<file path="src/rtl/puneh_bus_pkg.sv">
// Shared types and widths for the PUNEH memory bus interface.
package puneh_bus_pkg;

  localparam int PUNEH_DW = 16;
  localparam int PUNEH_AW = 16;

  typedef enum logic [1:0] {
    IDLE   = 2'b00,
    ACCESS = 2'b01,
    DONE   = 2'b10
  } state_e;

endpackage

</file>
<file path="src/rtl/bus_wait_timer.sv">
// Wait-state counter for a bus access; expired fires on the enabled cycle
// that brings the count up to TIMEOUT.
module bus_wait_timer #(
  parameter int unsigned TIMEOUT = 15
) (
  input  logic clk,
  input  logic rst,
  input  logic clr,
  input  logic en,
  output logic expired
);

  localparam int unsigned CW = $clog2(TIMEOUT + 1);
  localparam logic [CW-1:0] LAST = CW'(TIMEOUT - 1);

  logic [CW-1:0] cnt_q;

  always_ff @(posedge clk) begin
    if (rst || clr) begin
      cnt_q <= '0;
    end else if (en) begin
      cnt_q <= cnt_q + 1'b1;
    end
  end

  assign expired = en && (cnt_q == LAST);

endmodule

</file>
<file path="src/rtl/mem_bus_ifc.sv">
// Single-request memory bus interface: IDLE -> ACCESS -> DONE.
// Optional access timeout enabled by defining BUS_TIMEOUT_EN.
module mem_bus_ifc
  import puneh_bus_pkg::*;
#(
  parameter int DW      = PUNEH_DW,
  parameter int AW      = PUNEH_AW,
  parameter int TIMEOUT = 15
) (
  input  logic          clk,
  input  logic          rst,
  input  logic          rd_req,
  input  logic          wr_req,
  input  logic [AW-1:0] addr,
  input  logic [DW-1:0] wdata,
  output logic          busy,
  output logic          done,
  output logic          err,
  output logic [DW-1:0] rdata,
  output logic [AW-1:0] mem_addr,
  output logic [DW-1:0] mem_wdata,
  output logic          mem_oe,
  output logic          mem_rd,
  output logic          mem_wr,
  input  logic [DW-1:0] mem_rdata,
  input  logic          mem_ready
);

  state_e        state_q;
  logic          busy_q, done_q, err_q, rd_q, wr_q;
  logic [DW-1:0] rdata_q, wdata_q;
  logic [AW-1:0] addr_q;
  logic          expired;

`ifdef BUS_TIMEOUT_EN
  bus_wait_timer #(
    .TIMEOUT (TIMEOUT)
  ) u_timer (
    .clk     (clk),
    .rst     (rst),
    .clr     (state_q != ACCESS),
    .en      ((state_q == ACCESS) && !mem_ready),
    .expired (expired)
  );
`else
  assign expired = 1'b0;
`endif

  always_ff @(posedge clk) begin
    if (rst) begin
      state_q <= IDLE;
      busy_q  <= 1'b0;
      done_q  <= 1'b0;
      err_q   <= 1'b0;
      rd_q    <= 1'b0;
      wr_q    <= 1'b0;
      rdata_q <= '0;
      wdata_q <= '0;
      addr_q  <= '0;
    end else begin
      done_q <= 1'b0;
      err_q  <= 1'b0;
      case (state_q)
        IDLE: begin
          if (rd_req || wr_req) begin
            // A simultaneous write is dropped; the read wins.
            addr_q  <= addr;
            rd_q    <= rd_req;
            wr_q    <= !rd_req;
            busy_q  <= 1'b1;
            if (!rd_req) wdata_q <= wdata;
            state_q <= ACCESS;
          end
        end
        ACCESS: begin
          if (mem_ready || expired) begin
            rd_q    <= 1'b0;
            wr_q    <= 1'b0;
            busy_q  <= 1'b0;
            done_q  <= 1'b1;
            err_q   <= !mem_ready;
            if (mem_ready && rd_q) rdata_q <= mem_rdata;
            state_q <= DONE;
          end
        end
        DONE:    state_q <= IDLE;
        default: state_q <= IDLE;
      endcase
    end
  end

  assign busy      = busy_q;
  assign done      = done_q;
  assign err       = err_q;
  assign rdata     = rdata_q;
  assign mem_addr  = addr_q;
  assign mem_wdata = wdata_q;
  assign mem_rd    = rd_q;
  assign mem_wr    = wr_q;
  assign mem_oe    = wr_q;

endmodule

</file>
<file path="config.mk">
export PLATFORM = ihp-sg13g2
export DESIGN_NAME = mem_bus_ifc
export DESIGN_NICKNAME = d
export VERILOG_FILES = /design/src/rtl/puneh_bus_pkg.sv /design/src/rtl/bus_wait_timer.sv /design/src/rtl/mem_bus_ifc.sv
export SDC_FILE = /design/constraint.sdc
export NUM_CORES = 1
export LEC_CHECK = 0
export ABC_AREA = 1
export BUFFER_PORTS_ARGS = -buffer_cell sg13g2_buf_4
export CORE_ASPECT_RATIO = 0.8
export CORE_UTILIZATION = 45
export CTS_CLUSTER_DIAMETER = 120
export DETAILED_ROUTE_END_ITERATION = 8
export PLACE_DENSITY = 0.73
export SLEW_MARGIN = 40
export SYNTH_ARGS = -nofsm -noshare
export SYNTH_HDL_FRONTEND = slang
export SYNTH_HIERARCHICAL = 1
export SYNTH_SLANG_ARGS = --single-unit
</file>
<file path="constraint.sdc">
create_clock -name clk -period 1.4 [get_ports clk]
set_clock_uncertainty 0.05 [all_clocks]
set_input_delay 0.28 -clock clk [delete_from_list [all_inputs] [get_ports clk]]
set_output_delay 0.28 -clock clk [all_outputs]
set_load 0.03 [all_outputs]
</file>
# After elaboration in Yosys (flattened, before gate mapping)
# Index checks and enable logic that the tools add are counted.
# op_classes
n_eq_ne	3
n_mux	11
bitwise_logic	3
n_reduce_logical	13
# op_table
operator	n
AND reduction 3 bit	3
one-hot mux 1 bit (2 select lines)	3
two-way mux 1 bit	5
two-way mux 2 bit	2
!= test 2 bit (second input constant)	2
one-hot mux 2 bit (2 select lines)	1
AND reduction 2 bit	2
NOT 1 bit	3
OR reduction 3 bit	1
equality test 2 x 1 -> 1 bit (second input constant)	1
logical NOT 1 bit	2
logical NOT 2 bit	1
nonzero test 2 bit	1
OR reduction 2 bit	1
logical AND 1 bit	1
logical OR 1 bit	1
# totals
regBits	55
inputBits	53

# Logic depth before layout (Yosys ltp)
# Gate-level depths: netlist of the first run.
# logic_depth
ltp_word	3
mapped_depth	7
mapped_depth_nobuf	6

# Least setup slack after synthesis of the first run
# Ideal clock, no wire load.
# synth_path
kind	input to register
startpoint	in mem_ready
endpoint	reg rdata_q[10] (netlist: rdata[10])
setup_ns	0.119
arrival_time_ns	0.863
path_slack_ns	0.368
cell_stages	6
n_path_buf	1
cell_sequence	nand3_1 nor2b_2 buf_8 nand2b_2 nand2_1 nor2_1
# synth_between
elab_chain_len	2
# synth_rtl
item	line_no	rtl
start: declaration	mem_bus_ifc.sv:26	input logic mem_ready
logical AND 1 bit	mem_bus_ifc.sv:82	if (mem_ready && rd_q) rdata_q <= mem_rdata;
AND reduction 3 bit (no source line) (*)	-	
end signal: assignment	mem_bus_ifc.sv:82	
end: declaration	mem_bus_ifc.sv:31	logic [DW-1:0] rdata_q, wdata_q;
# Every way passes the cells marked *; elsewhere a longest branch is shown, timed or not.
# A chain may end at the register's enable or synchronous reset.

# Final worst setup path of the first run
# layout_path
startpoint	reg state_q[1]
endpoint	reg wdata_q[9] (netlist: mem_wdata[9])
# layout_between
elab_chain_len	2
# layout_rtl
item	line_no	rtl
start: declaration	mem_bus_ifc.sv:29	state_e state_q;
start signal: assignment	mem_bus_ifc.sv:51	state_q <= IDLE;
start signal: assignment	mem_bus_ifc.sv:72	state_q <= ACCESS;
start signal: assignment	mem_bus_ifc.sv:83	state_q <= DONE;
logical NOT 2 bit	mem_bus_ifc.sv:63	case (state_q)
AND reduction 3 bit (no source line)	-	
end signal: assignment	mem_bus_ifc.sv:71	if (!rd_req) wdata_q <= wdata;
end: declaration	mem_bus_ifc.sv:31	
# Every way passes these cells.

==> results.tsv, run 1 <==
stage	metric	value	unit
status	outcome	completed	
placed_design	GPL Wtd Cong	0.540	
route	violation count after the first detailed-route iteration	64	
placed_design	Port Buf Inserts	106	
clock_network	clock root cell	buf_4	
synthesis	proportion of synthesized chip area in sequential cells	59.0	%
floorplanning	Chip Height	125	um
synthesis	number of flip-flops and latches in the synthesized netlist	55	
setup_path	CP arrival	1130	ps
clock_network	Resized Gates After CTS	0	
route	Avg WL per Cell	19.9	um
floorplanning	Ports	107	
synthesis	main area contributors after synthesis	dfrbpq_1, nor2_1, nor3_1	
route	top layer used by detailed routing	Metal4	
floorplanning	Core Footprint	9770	um^2
finish	Ant. Diodes	0	
setup_path	crit path capture type	flip-flop	
clock_network	number of sinks handled by clock tree synthesis	55	
sta	setup repair after global routing missed its margin	false	
finish	post-layout net count	518	
grt	overflow left after global routing	0	
synthesis	largest family of logic cells by synthesized area	simple AND/OR/NAND/NOR gates	
floorplanning	tap cell instance count	0	
min_path	Hold Crit Endpoint	done$_SDFF_PP0_	
synthesis	area fraction in and, or, nand and nor cells after synthesis	31.4	%
route	residual DRC count	0	
setup_path	setup slack of the worst register-to-register path	310	ps
synthesis	Syn Std Cell Area	4570	um^2
clock_network	clock-pin slew on the worst setup and hold paths	50	ps
sta	share of the clock period used by the worst path after layout	77.5	%
route	vias after detailed routing	2103	
synthesis	mux contribution to synthesized area	0	%
synthesis	per-instance average area after synthesis	15.9	um^2
route	DRT Metal2 WL	5.14	mm
sta	final worst slack	314	ps
setup_path	reg-to-reg startpoint	state_q[1]$_SDFFE_PP0P_	
clock_network	number of buffers inserted during clock tree synthesis	9	
sta	final hold violation count	0	
min_path	Hold/Removal Path Class	input pin to flip-flop	
setup_path	critical path required time	1450	ps
floorplanning	std cell rows	23	
floorplanning	width of the die	148	um
placed_design	placed wire-length estimate	7.71	mm
setup_path	worst setup path class	flip-flop to flip-flop	
sta	Max Fclk	921	MHz
route	amount of wire on Metal3 after detailed routing	4.03	mm
route	Metal4 WL post-DR	55	um
grt	first-pass GRT wire length	14.6	mm
finish	layout-stage area growth over the synthesis result	45.0	%
floorplanning	starting density of the core	46.8	%
route	Via density	4.53	
sta	final number of max-transition violations	0	
min_path	launch point of the worst hold path	rst	
synthesis	number of library cell types mapped by synthesis	19	
setup_path	largest fanout on the critical path	8	
placed_design	post-placement setup slack	269	ps
synthesis	Compound-Gate Fraction of Synth Area	0.794	%
synthesis	area leader, netlist	dfrbpq_1	
finish	most common cell after layout, fill and taps aside	buf_4	
power_and_ir_drop	total power of the final layout	3.36	mW
clock_network	clock tree from TritonCTS	done	
route	number of antenna-violating nets in the routed design	0	
floorplanning	area of the die	18500	um^2
finish	Post-Route Utilization	67.9	%
setup_path	depth of the worst register-to-register path	7	
synthesis	post-synthesis xor/xnor area fraction	0	%
sta	max-fanout violation count	0	
sta	aggregate negative setup slack	0	ps
synthesis	post-synth top area share	59.0	%
grt	number of antenna violations at the first check in global routing	0	
sta	final critical path time including I/O delays and setup	1090	ps
clock_network	number of levels the H-tree was split into	3	
synthesis	count of warnings emitted by yosys	3	
power_and_ir_drop	worst supply voltage drop on vdd	0.00648	V
flow_run	# Max-Cap Violations	0	
power_and_ir_drop	LEAKAGE	239	nW
grt	maximum number of pins on one net before global-route repair	9	
min_path	Hold Path Cell Cnt	2	
sta	actual transition at the worst max-transition pin	185	ps
clock_network	maximum clock insertion buffer count	2	
route	count of TritonRoute iterations in the first routing pass	4	
sta	Setup Viol. Count Final	0	
route	final routed wirelength across all metal layers	9.23	mm
clock_network	later-pin clock latency in the skew report	230	ps
synthesis	cells after synthesis	287	
setup_path	capture instance of the worst register-to-register path	mem_wdata[9]$_SDFFE_PP0P_	
power_and_ir_drop	Power Dens Cells	506	nW/um^2
finish	most used cells in the layout excluding fill and tap cells	buf_4, nor2_1, dfrbpq_1, tiehi, nand2_1	
grt	via count of the first global-routing pass	2248	
sta	relative slew slack	92.6	%
clock_network	number of setup buffers added after CTS	0	
clock_network	number of buffers inserted for hold repair after clock tree synthesis	0	
setup_path	Startpoint Class	flip-flop	
finish	ratio of cells with drive above 1 in the final layout	28.9	%
grt	global-route usage over all layers	7.10	%
==> sequential cells by signal, summed over array words and instances, names as in the netlist <==
register   cells
busy           1
mem_oe         1
done           1
rdata         16
mem_rd         1
mem_addr      16
err            1
state_q        2
mem_wdata     16
==> kinds of logic after synthesis <==
logic type	Yosys count
DFF	55
AOI/OAI and AO/OA	4
and+or+nand+nor	173
buffers and inverters	53
other	2
==> metrics by stage <==
stage	cells	area (um^2)	hold WS, ps
final	464	6630	166
after detailed placement	454	6490	250
after global routing	464	6630	148
after CTS	464	6630	155
after floorplan	341	4960	250
after global placement	454	6490	240
==> metal layers <==
metal / up-vias / track usage, %
Metal1: 1205 / -
Metal2: 886 / 18.1
Metal3: 12 / 11.1
Metal5: - / 0
Metal4: 0 / 0
==> how the worst max path moves through the flow <==
stage                                        from                   endpoint  slack (ps)
after detailed placement                   rd_req  mem_wdata[8]$_SDFFE_PP0P_         270
final                     state_q[1]$_SDFFE_PP0P_  mem_wdata[9]$_SDFFE_PP0P_         310
after floorplan                         mem_ready     rdata[10]$_SDFFE_PP0P_         370
after global routing      state_q[1]$_SDFFE_PP0P_  mem_wdata[6]$_SDFFE_PP0P_         180
after CTS                 state_q[1]$_SDFFE_PP0P_  mem_wdata[8]$_SDFFE_PP0P_         300
after global placement                     rd_req  mem_wdata[5]$_SDFFE_PP0P_         300
==> synthesized netlist by cell type <==
library cell and instances:
nand2_1 36, nor2b_2 1, inv_2 2, buf_4 1, nor3_1 32, nand3_1 4, dfrbpq_1 55, buf_8 3
a21oi_1 4, nand3b_1 1, tiehi 1, buf_2 3, tielo 1, nand2b_1 2, buf_1 9, inv_4 1
inv_1 34, nor2_1 83, nand2b_2 14
==> worst max-delay path, stage by stage, from the launching register on <==
cell and delay (ps):
dfrbpq_1 200, nor2_1 120, nand3_1 90, buf_1 150, buf_1 170, nand2_1 60
inv_1 30, nor3_1 80
==> layout make-up <==
type / instances / area, um^2
fillers: 497 / 3140
flip-flops and latches: 55 / 2690
repair buffers: 129 / 1710
multi-input cells: 177 / 1470
tie cells: 56 / 406
inverters: 37 / 210
clock buffers: 9 / 131
clock inverters: 1 / 5.44
==> power breakdown <==
group / internal, mW / switching (mW)
logic: 0.245 / 0.265
clock network: 0.239 / 0.323
registers: 2.25 / 0.0382
total: 2.73 / 0.626
Power figures use the tool's default switching activity.
==> run 2: changes to the inputs <==
==> constraint.sdc (replaced) <==
create_clock -name clk -period 1 [get_ports clk]
set_clock_uncertainty 0.05 [all_clocks]
set_input_delay 0.2 -clock clk [delete_from_list [all_inputs] [get_ports clk]]
set_output_delay 0.2 -clock clk [all_outputs]
set_load 0.03 [all_outputs]
==> run 2 against run 1 <==
Effect of this change:
- sequential power is 40% higher
- critical path depth is 1 higher
- worst hold slack worse by 80 ps
- via count up 2.4%
- wire length is 2.2% higher
- largest cell class unchanged
- highest routed layer is now Metal5
==> results.tsv, run 2 (synthesized netlist as in run 1, its figures left out) <==
stage	metric	value	unit
status	outcome	completed	
finish	most common cell after layout, fill and taps aside	buf_4	
min_path	launch point of the worst hold path	rst	
clock_network	number of levels the H-tree was split into	3	
finish	most used cells in the layout excluding fill and tap cells	buf_4, nor2_1, tiehi	
sta	final hold violation count	0	
route	violation count after the first detailed-route iteration	70	
setup_path	launching element of the worst setup path	state_q[0]$_SDFFE_PP0P_	
setup_path	highest-delay cell along the critical path	dfrbpq_2	
sta	Setup Viol. Count Final	0	
sta	actual transition at the worst max-transition pin	144	ps
setup_path	largest fanout on the critical path	8	
finish	ratio of cells with drive above 1 in the final layout	32.9	%
grt	global-route usage over all layers	7.02	%
sta	aggregate negative setup slack	0	ps
clock_network	clock-pin slew on the worst setup and hold paths	50	ps
route	vias after detailed routing	2154	
placed_design	placed wire-length estimate	7.73	mm
route	number of antenna-violating nets in the routed design	0	
route	residual DRC count	0	
sta	setup repair after global routing missed its margin	true	
sta	share of the clock period used by the worst path after layout	99.0	%
floorplanning	starting density of the core	46.8	%
flow_run	# Max-Cap Violations	0	
power_and_ir_drop	total power of the final layout	4.75	mW
floorplanning	Core Footprint	9770	um^2
clock_network	number of sinks handled by clock tree synthesis	55	
sta	Max Fclk	1010	MHz
clock_network	number of buffers inserted during clock tree synthesis	9	
floorplanning	std cell rows	23	
finish	layout-stage area growth over the synthesis result	50.1	%
floorplanning	width of the die	148	um
finish	Ant. Diodes	0	
setup_path	Startpoint Class	flip-flop	
min_path	Hold/Removal Path Class	input pin to flip-flop	
clock_network	maximum clock insertion buffer count	2	
clock_network	clock root cell	buf_4	
setup_path	Worst path most repeated cell	buf_1	
finish	post-layout net count	525	
sta	final critical path time including I/O delays and setup	990	ps
placed_design	GPL Wtd Cong	0.528	
setup_path	worst setup path class	flip-flop to flip-flop	
clock_network	clock tree from TritonCTS	done	
floorplanning	tap cell instance count	0	
power_and_ir_drop	LEAKAGE	232	nW
grt	number of antenna violations at the first check in global routing	0	
finish	Post-Route Utilization	70.3	%
clock_network	later-pin clock latency in the skew report	230	ps
setup_path	CP arrival	1070	ps
sta	relative slew slack	94.3	%
power_and_ir_drop	worst supply voltage drop on vdd	0.00898	V
setup_path	critical path required time	1080	ps
grt	first-pass GRT wire length	14.5	mm
floorplanning	area of the die	18500	um^2
power_and_ir_drop	Power Dens Cells	693	nW/um^2
floorplanning	Ports	107	
sta	worst slack on hold paths	85.5	ps
route	Via density	4.57	
grt	via count of the first global-routing pass	2287	
floorplanning	Chip Height	125	um
setup_path	cells traversed along the worst timing path	buf_1, nand3_1, nor2b_2, buf_8, buf_1, nand2b_2, nand2_1, nor2_1	
route	count of TritonRoute iterations in the first routing pass	4	
sta	max-fanout violation count	0	
grt	overflow left after global routing	0	
placed_design	Port Buf Inserts	106	
setup_path	longest individual stage delay on the worst path	200	ps
setup_path	crit path capture type	flip-flop	
grt	maximum number of pins on one net before global-route repair	9	
setup_path	reg-to-reg startpoint	state_q[0]$_SDFFE_PP0P_	
sta	final number of max-transition violations	0	
route	Avg WL per Cell	20.0	um
route	final routed wirelength across all metal layers	9.43	mm
run 2: cell type report:
| cell class | count | area, um^2 |
|---|---|---|
| tie cells | 56 | 406 |
| repair buffers | 136 | 1900 |
| flip-flops and latches | 55 | 2700 |
| clock inverters | 1 | 5.44 |
| fillers | 478 | 2900 |
| multi-input cells | 177 | 1510 |
| clock buffers | 9 | 131 |
| inverters | 37 | 210 |
run 2: path summary, 6_finish.rpt:
kind                            endpoint  slack, ps  depth (start not counted)
setup / recovery  rdata[13]$_SDFFE_PP0P_         10                          8
hold reg to reg        busy$_SDFFE_PP0P_        260                          2
setup reg to reg  rdata[13]$_SDFFE_PP0P_         10                          8
hold / removal           done$_SDFF_PP0_         90                          2
run 2: timing repair:
| item | CTS | global route |
|---|---|---|
| gates resized for setup | 2 | 13 |
| endpoints found under the setup margin | 11 | 22 |
| gates cloned | 0 | 0 |
| hold buffers | 0 | 0 |
| setup buffers | 0 | 4 |
| pin swaps | 0 | 2 |
run 2: per-layer routing:
| layer | global-route usage [%] | wire [um] | vias to the layer above |
|---|---|---|---|
| Metal2 | 17.3 | 5190 | 910 |
| Metal4 | 0.125 | 144 | 2 |
| Metal5 | 0 | 7 | - |
| Metal1 | - | - | 1224 |
| Metal3 | 11.3 | 4090 | 18 |
run 2: through the flow:
stage                     instances  setup slack, ps  area, um^2
after floorplan                 341             48.3        4960
after global placement          457             49.7        6620
after detailed placement        457            -43.7        6620
after CTS                       467             28.6        6760
after global routing            471            -32.2        6860
final                           471             10.0        6860
run 2: where the power goes:
group,internal (mW),switching [mW]
logic,0.382,0.384
registers,3.15,0.0540
clock network,0.335,0.453
run 2: critical path, delay by kind of cell, from the launching register on:
kind	cells	cell delay [ps]
buffers and inverters	3	300
AND/OR/NAND/NOR	5	350
flip-flops	1	200
==> run 3: changes to the inputs <==
--- a/config.mk
+++ b/config.mk
@@ -11,7 +11,7 @@
 export CORE_UTILIZATION = 45
 export CTS_CLUSTER_DIAMETER = 120
 export DETAILED_ROUTE_END_ITERATION = 8
-export PLACE_DENSITY = 0.73
+export PLACE_DENSITY = 0.76
 export SLEW_MARGIN = 40
 export SYNTH_ARGS = -nofsm -noshare
 export SYNTH_HDL_FRONTEND = slang
==> constraint.sdc (replaced) <==
create_clock -name clk -period 0.8 [get_ports clk]
set_clock_uncertainty 0.05 [all_clocks]
set_input_delay 0.16 -clock clk [delete_from_list [all_inputs] [get_ports clk]]
set_output_delay 0.16 -clock clk [all_outputs]
set_load 0.03 [all_outputs]
==> run 3 against run 2 <==
Effect of this change:
- the run now ends with negative setup slack unresolved
- sequential share of layout area shrank 4.3 points
- largest cell class unchanged
- final area grew 14%
- die area is the same
- clock power grew 43%
- clock-buffer cell count grew 6
- via count grew 7.9%
==> results.tsv, run 3 (synthesized netlist as in run 1, its figures left out) <==
stage	metric	value	unit
grt	first-pass GRT wire length	16.4	mm
grt	global-route usage over all layers	8.12	%
grt	via count of the first global-routing pass	2339	
floorplanning	width of the die	148	um
floorplanning	Ports	107	
clock_network	clock tree from TritonCTS	done	
route	vias after detailed routing	2324	
min_path	Hold/Removal Path Class	input pin to flip-flop	
route	number of antenna-violating nets in the routed design	0	
sta	actual transition at the worst max-transition pin	216	ps
floorplanning	area of the die	18500	um^2
power_and_ir_drop	Power Dens Cells	816	nW/um^2
setup_path	critical path required time	860	ps
placed_design	GPL Wtd Cong	0.540	
finish	most common cell after layout, fill and taps aside	buf_4	
finish	most used cells in the layout excluding fill and tap cells	buf_4, tiehi, nor2_1	
sta	final worst slack	-168	ps
route	Via density	4.64	
finish	post-layout net count	549	
finish	layout-stage area growth over the synthesis result	71.9	%
sta	setup repair after global routing missed its margin	true	
floorplanning	tap cell instance count	0	
setup_path	worst setup path class	flip-flop to flip-flop	
grt	maximum number of pins on one net before global-route repair	9	
setup_path	largest fanout on the critical path	7	
sta	final hold violation count	0	
setup_path	Startpoint Class	flip-flop	
setup_path	crit path capture type	flip-flop	
route	final routed wirelength across all metal layers	11.5	mm
power_and_ir_drop	LEAKAGE	202	nW
placed_design	placed wire-length estimate	8.33	mm
placed_design	Port Buf Inserts	106	
finish	fill cell instance count of the final layout	387	
route	residual DRC count	0	
setup_path	setup slack of the worst register-to-register path	-170	ps
sta	worst slack on hold paths	39.6	ps
route	violation count after the first detailed-route iteration	80	
sta	relative slew slack	91.4	%
clock_network	clock-pin slew on the worst setup and hold paths	50	ps
finish	Post-Route Utilization	80.4	%
status	violated checks	negative setup slack	
finish	register area	2750	um^2
finish	multi-input combinational cell area	1800	um^2
clock_network	number of buffers inserted during clock tree synthesis	9	
power_and_ir_drop	worst supply voltage drop on vdd	0.0127	V
floorplanning	Chip Height	125	um
sta	Max Fclk	1030	MHz
grt	number of antenna violations at the first check in global routing	0	
clock_network	number of sinks handled by clock tree synthesis	55	
floorplanning	starting density of the core	46.8	%
clock_network	number of buffers inserted for hold repair after clock tree synthesis	0	
setup_path	CP arrival	1030	ps
clock_network	maximum clock insertion buffer count	2	
clock_network	later-pin clock latency in the skew report	240	ps
floorplanning	std cell rows	23	
floorplanning	Core Footprint	9770	um^2
status	outcome	finished, violations left	
sta	final number of max-transition violations	0	
sta	max-fanout violation count	0	
route	count of TritonRoute iterations in the first routing pass	4	
clock_network	number of levels the H-tree was split into	3	
finish	Ant. Diodes	0	
sta	share of the clock period used by the worst path after layout	121	%
route	Avg WL per Cell	23.0	um
power_and_ir_drop	total power of the final layout	6.41	mW
finish	ratio of cells with drive above 1 in the final layout	52.7	%
sta	Setup Viol. Count Final	53	
clock_network	clock root cell	buf_4	
grt	overflow left after global routing	0	
flow_run	# Max-Cap Violations	0	
sta	final critical path time including I/O delays and setup	968	ps
==> run 3: cell type report <==
| type | instances | area share [%] |
|---|---|---|
| Sequential cell | 55 | 35.0 |
| Timing Repair Buffer | 160 | 31.8 |
| Multi-Input combinational cell | 177 | 23.0 |
| Tie cell | 56 | 5.17 |
| Inverter | 37 | 2.77 |
| Clock buffer | 15 | 2.22 |
| Clock inverter | 1 | 0.0693 |
==> run 3: routing by layer <==
| layer | GRT usage (%) | vias to the layer above | routed length (um) |
|---|---|---|---|
| Metal5 | 0 | - | 0 |
| Metal4 | 0 | 0 | 120 |
| Metal3 | 10.9 | 36 | 4190 |
| Metal2 | 23.1 | 1012 | 7190 |
| Metal1 | - | 1276 | - |
==> run 3: timing repair <==
item / CTS / global route
pin swaps: 14 / 10
endpoints found under the setup margin: 59 / 100
gates cloned: 0 / 0
endpoints found under the hold margin: 0 / 0
gates resized for setup: 72 / 79
setup buffers: 4 / 22
==> run 3: worst paths after layout <==
kind | start | cells after the start | endpoint
setup / recovery | state_q[1]$_SDFFE_PP0P_ | 7 | mem_wdata[4]$_SDFFE_PP0P_
hold / removal | addr[15] | 3 | mem_addr[15]$_SDFFE_PP0P_
setup reg to reg | state_q[1]$_SDFFE_PP0P_ | 7 | mem_wdata[4]$_SDFFE_PP0P_
hold reg to reg | mem_addr[15]$_SDFFE_PP0P_ | 2 | mem_addr[15]$_SDFFE_PP0P_
==> run 3: power by group <==
part / internal [mW] / switching [mW]
clock network: 0.503 / 0.627
logic: 0.650 / 0.582
registers: 3.96 / 0.0848
==> run 3: stage by stage <==
step	TNS [ps]	std cells	setup slack, ps	area [um^2]
3_3_place_gp	-4350	461	-134	6710
6_report	-5640	501	-168	7850
5_1_grt	-9120	501	-245	7850
4_1_cts	-5130	480	-161	7300
3_5_place_dp	-6890	461	-235	6710
2_1_floorplan	-3380	341	-145	5000
==> run 3: critical path, cell delays in order (launching register included) <==
cell and delay [ps]:
dfrbpq_2 210, nor2_2 80, nand3_1 120, buf_4 130
buf_2 100, nand2_1 40, inv_1 30, nor3_1 80
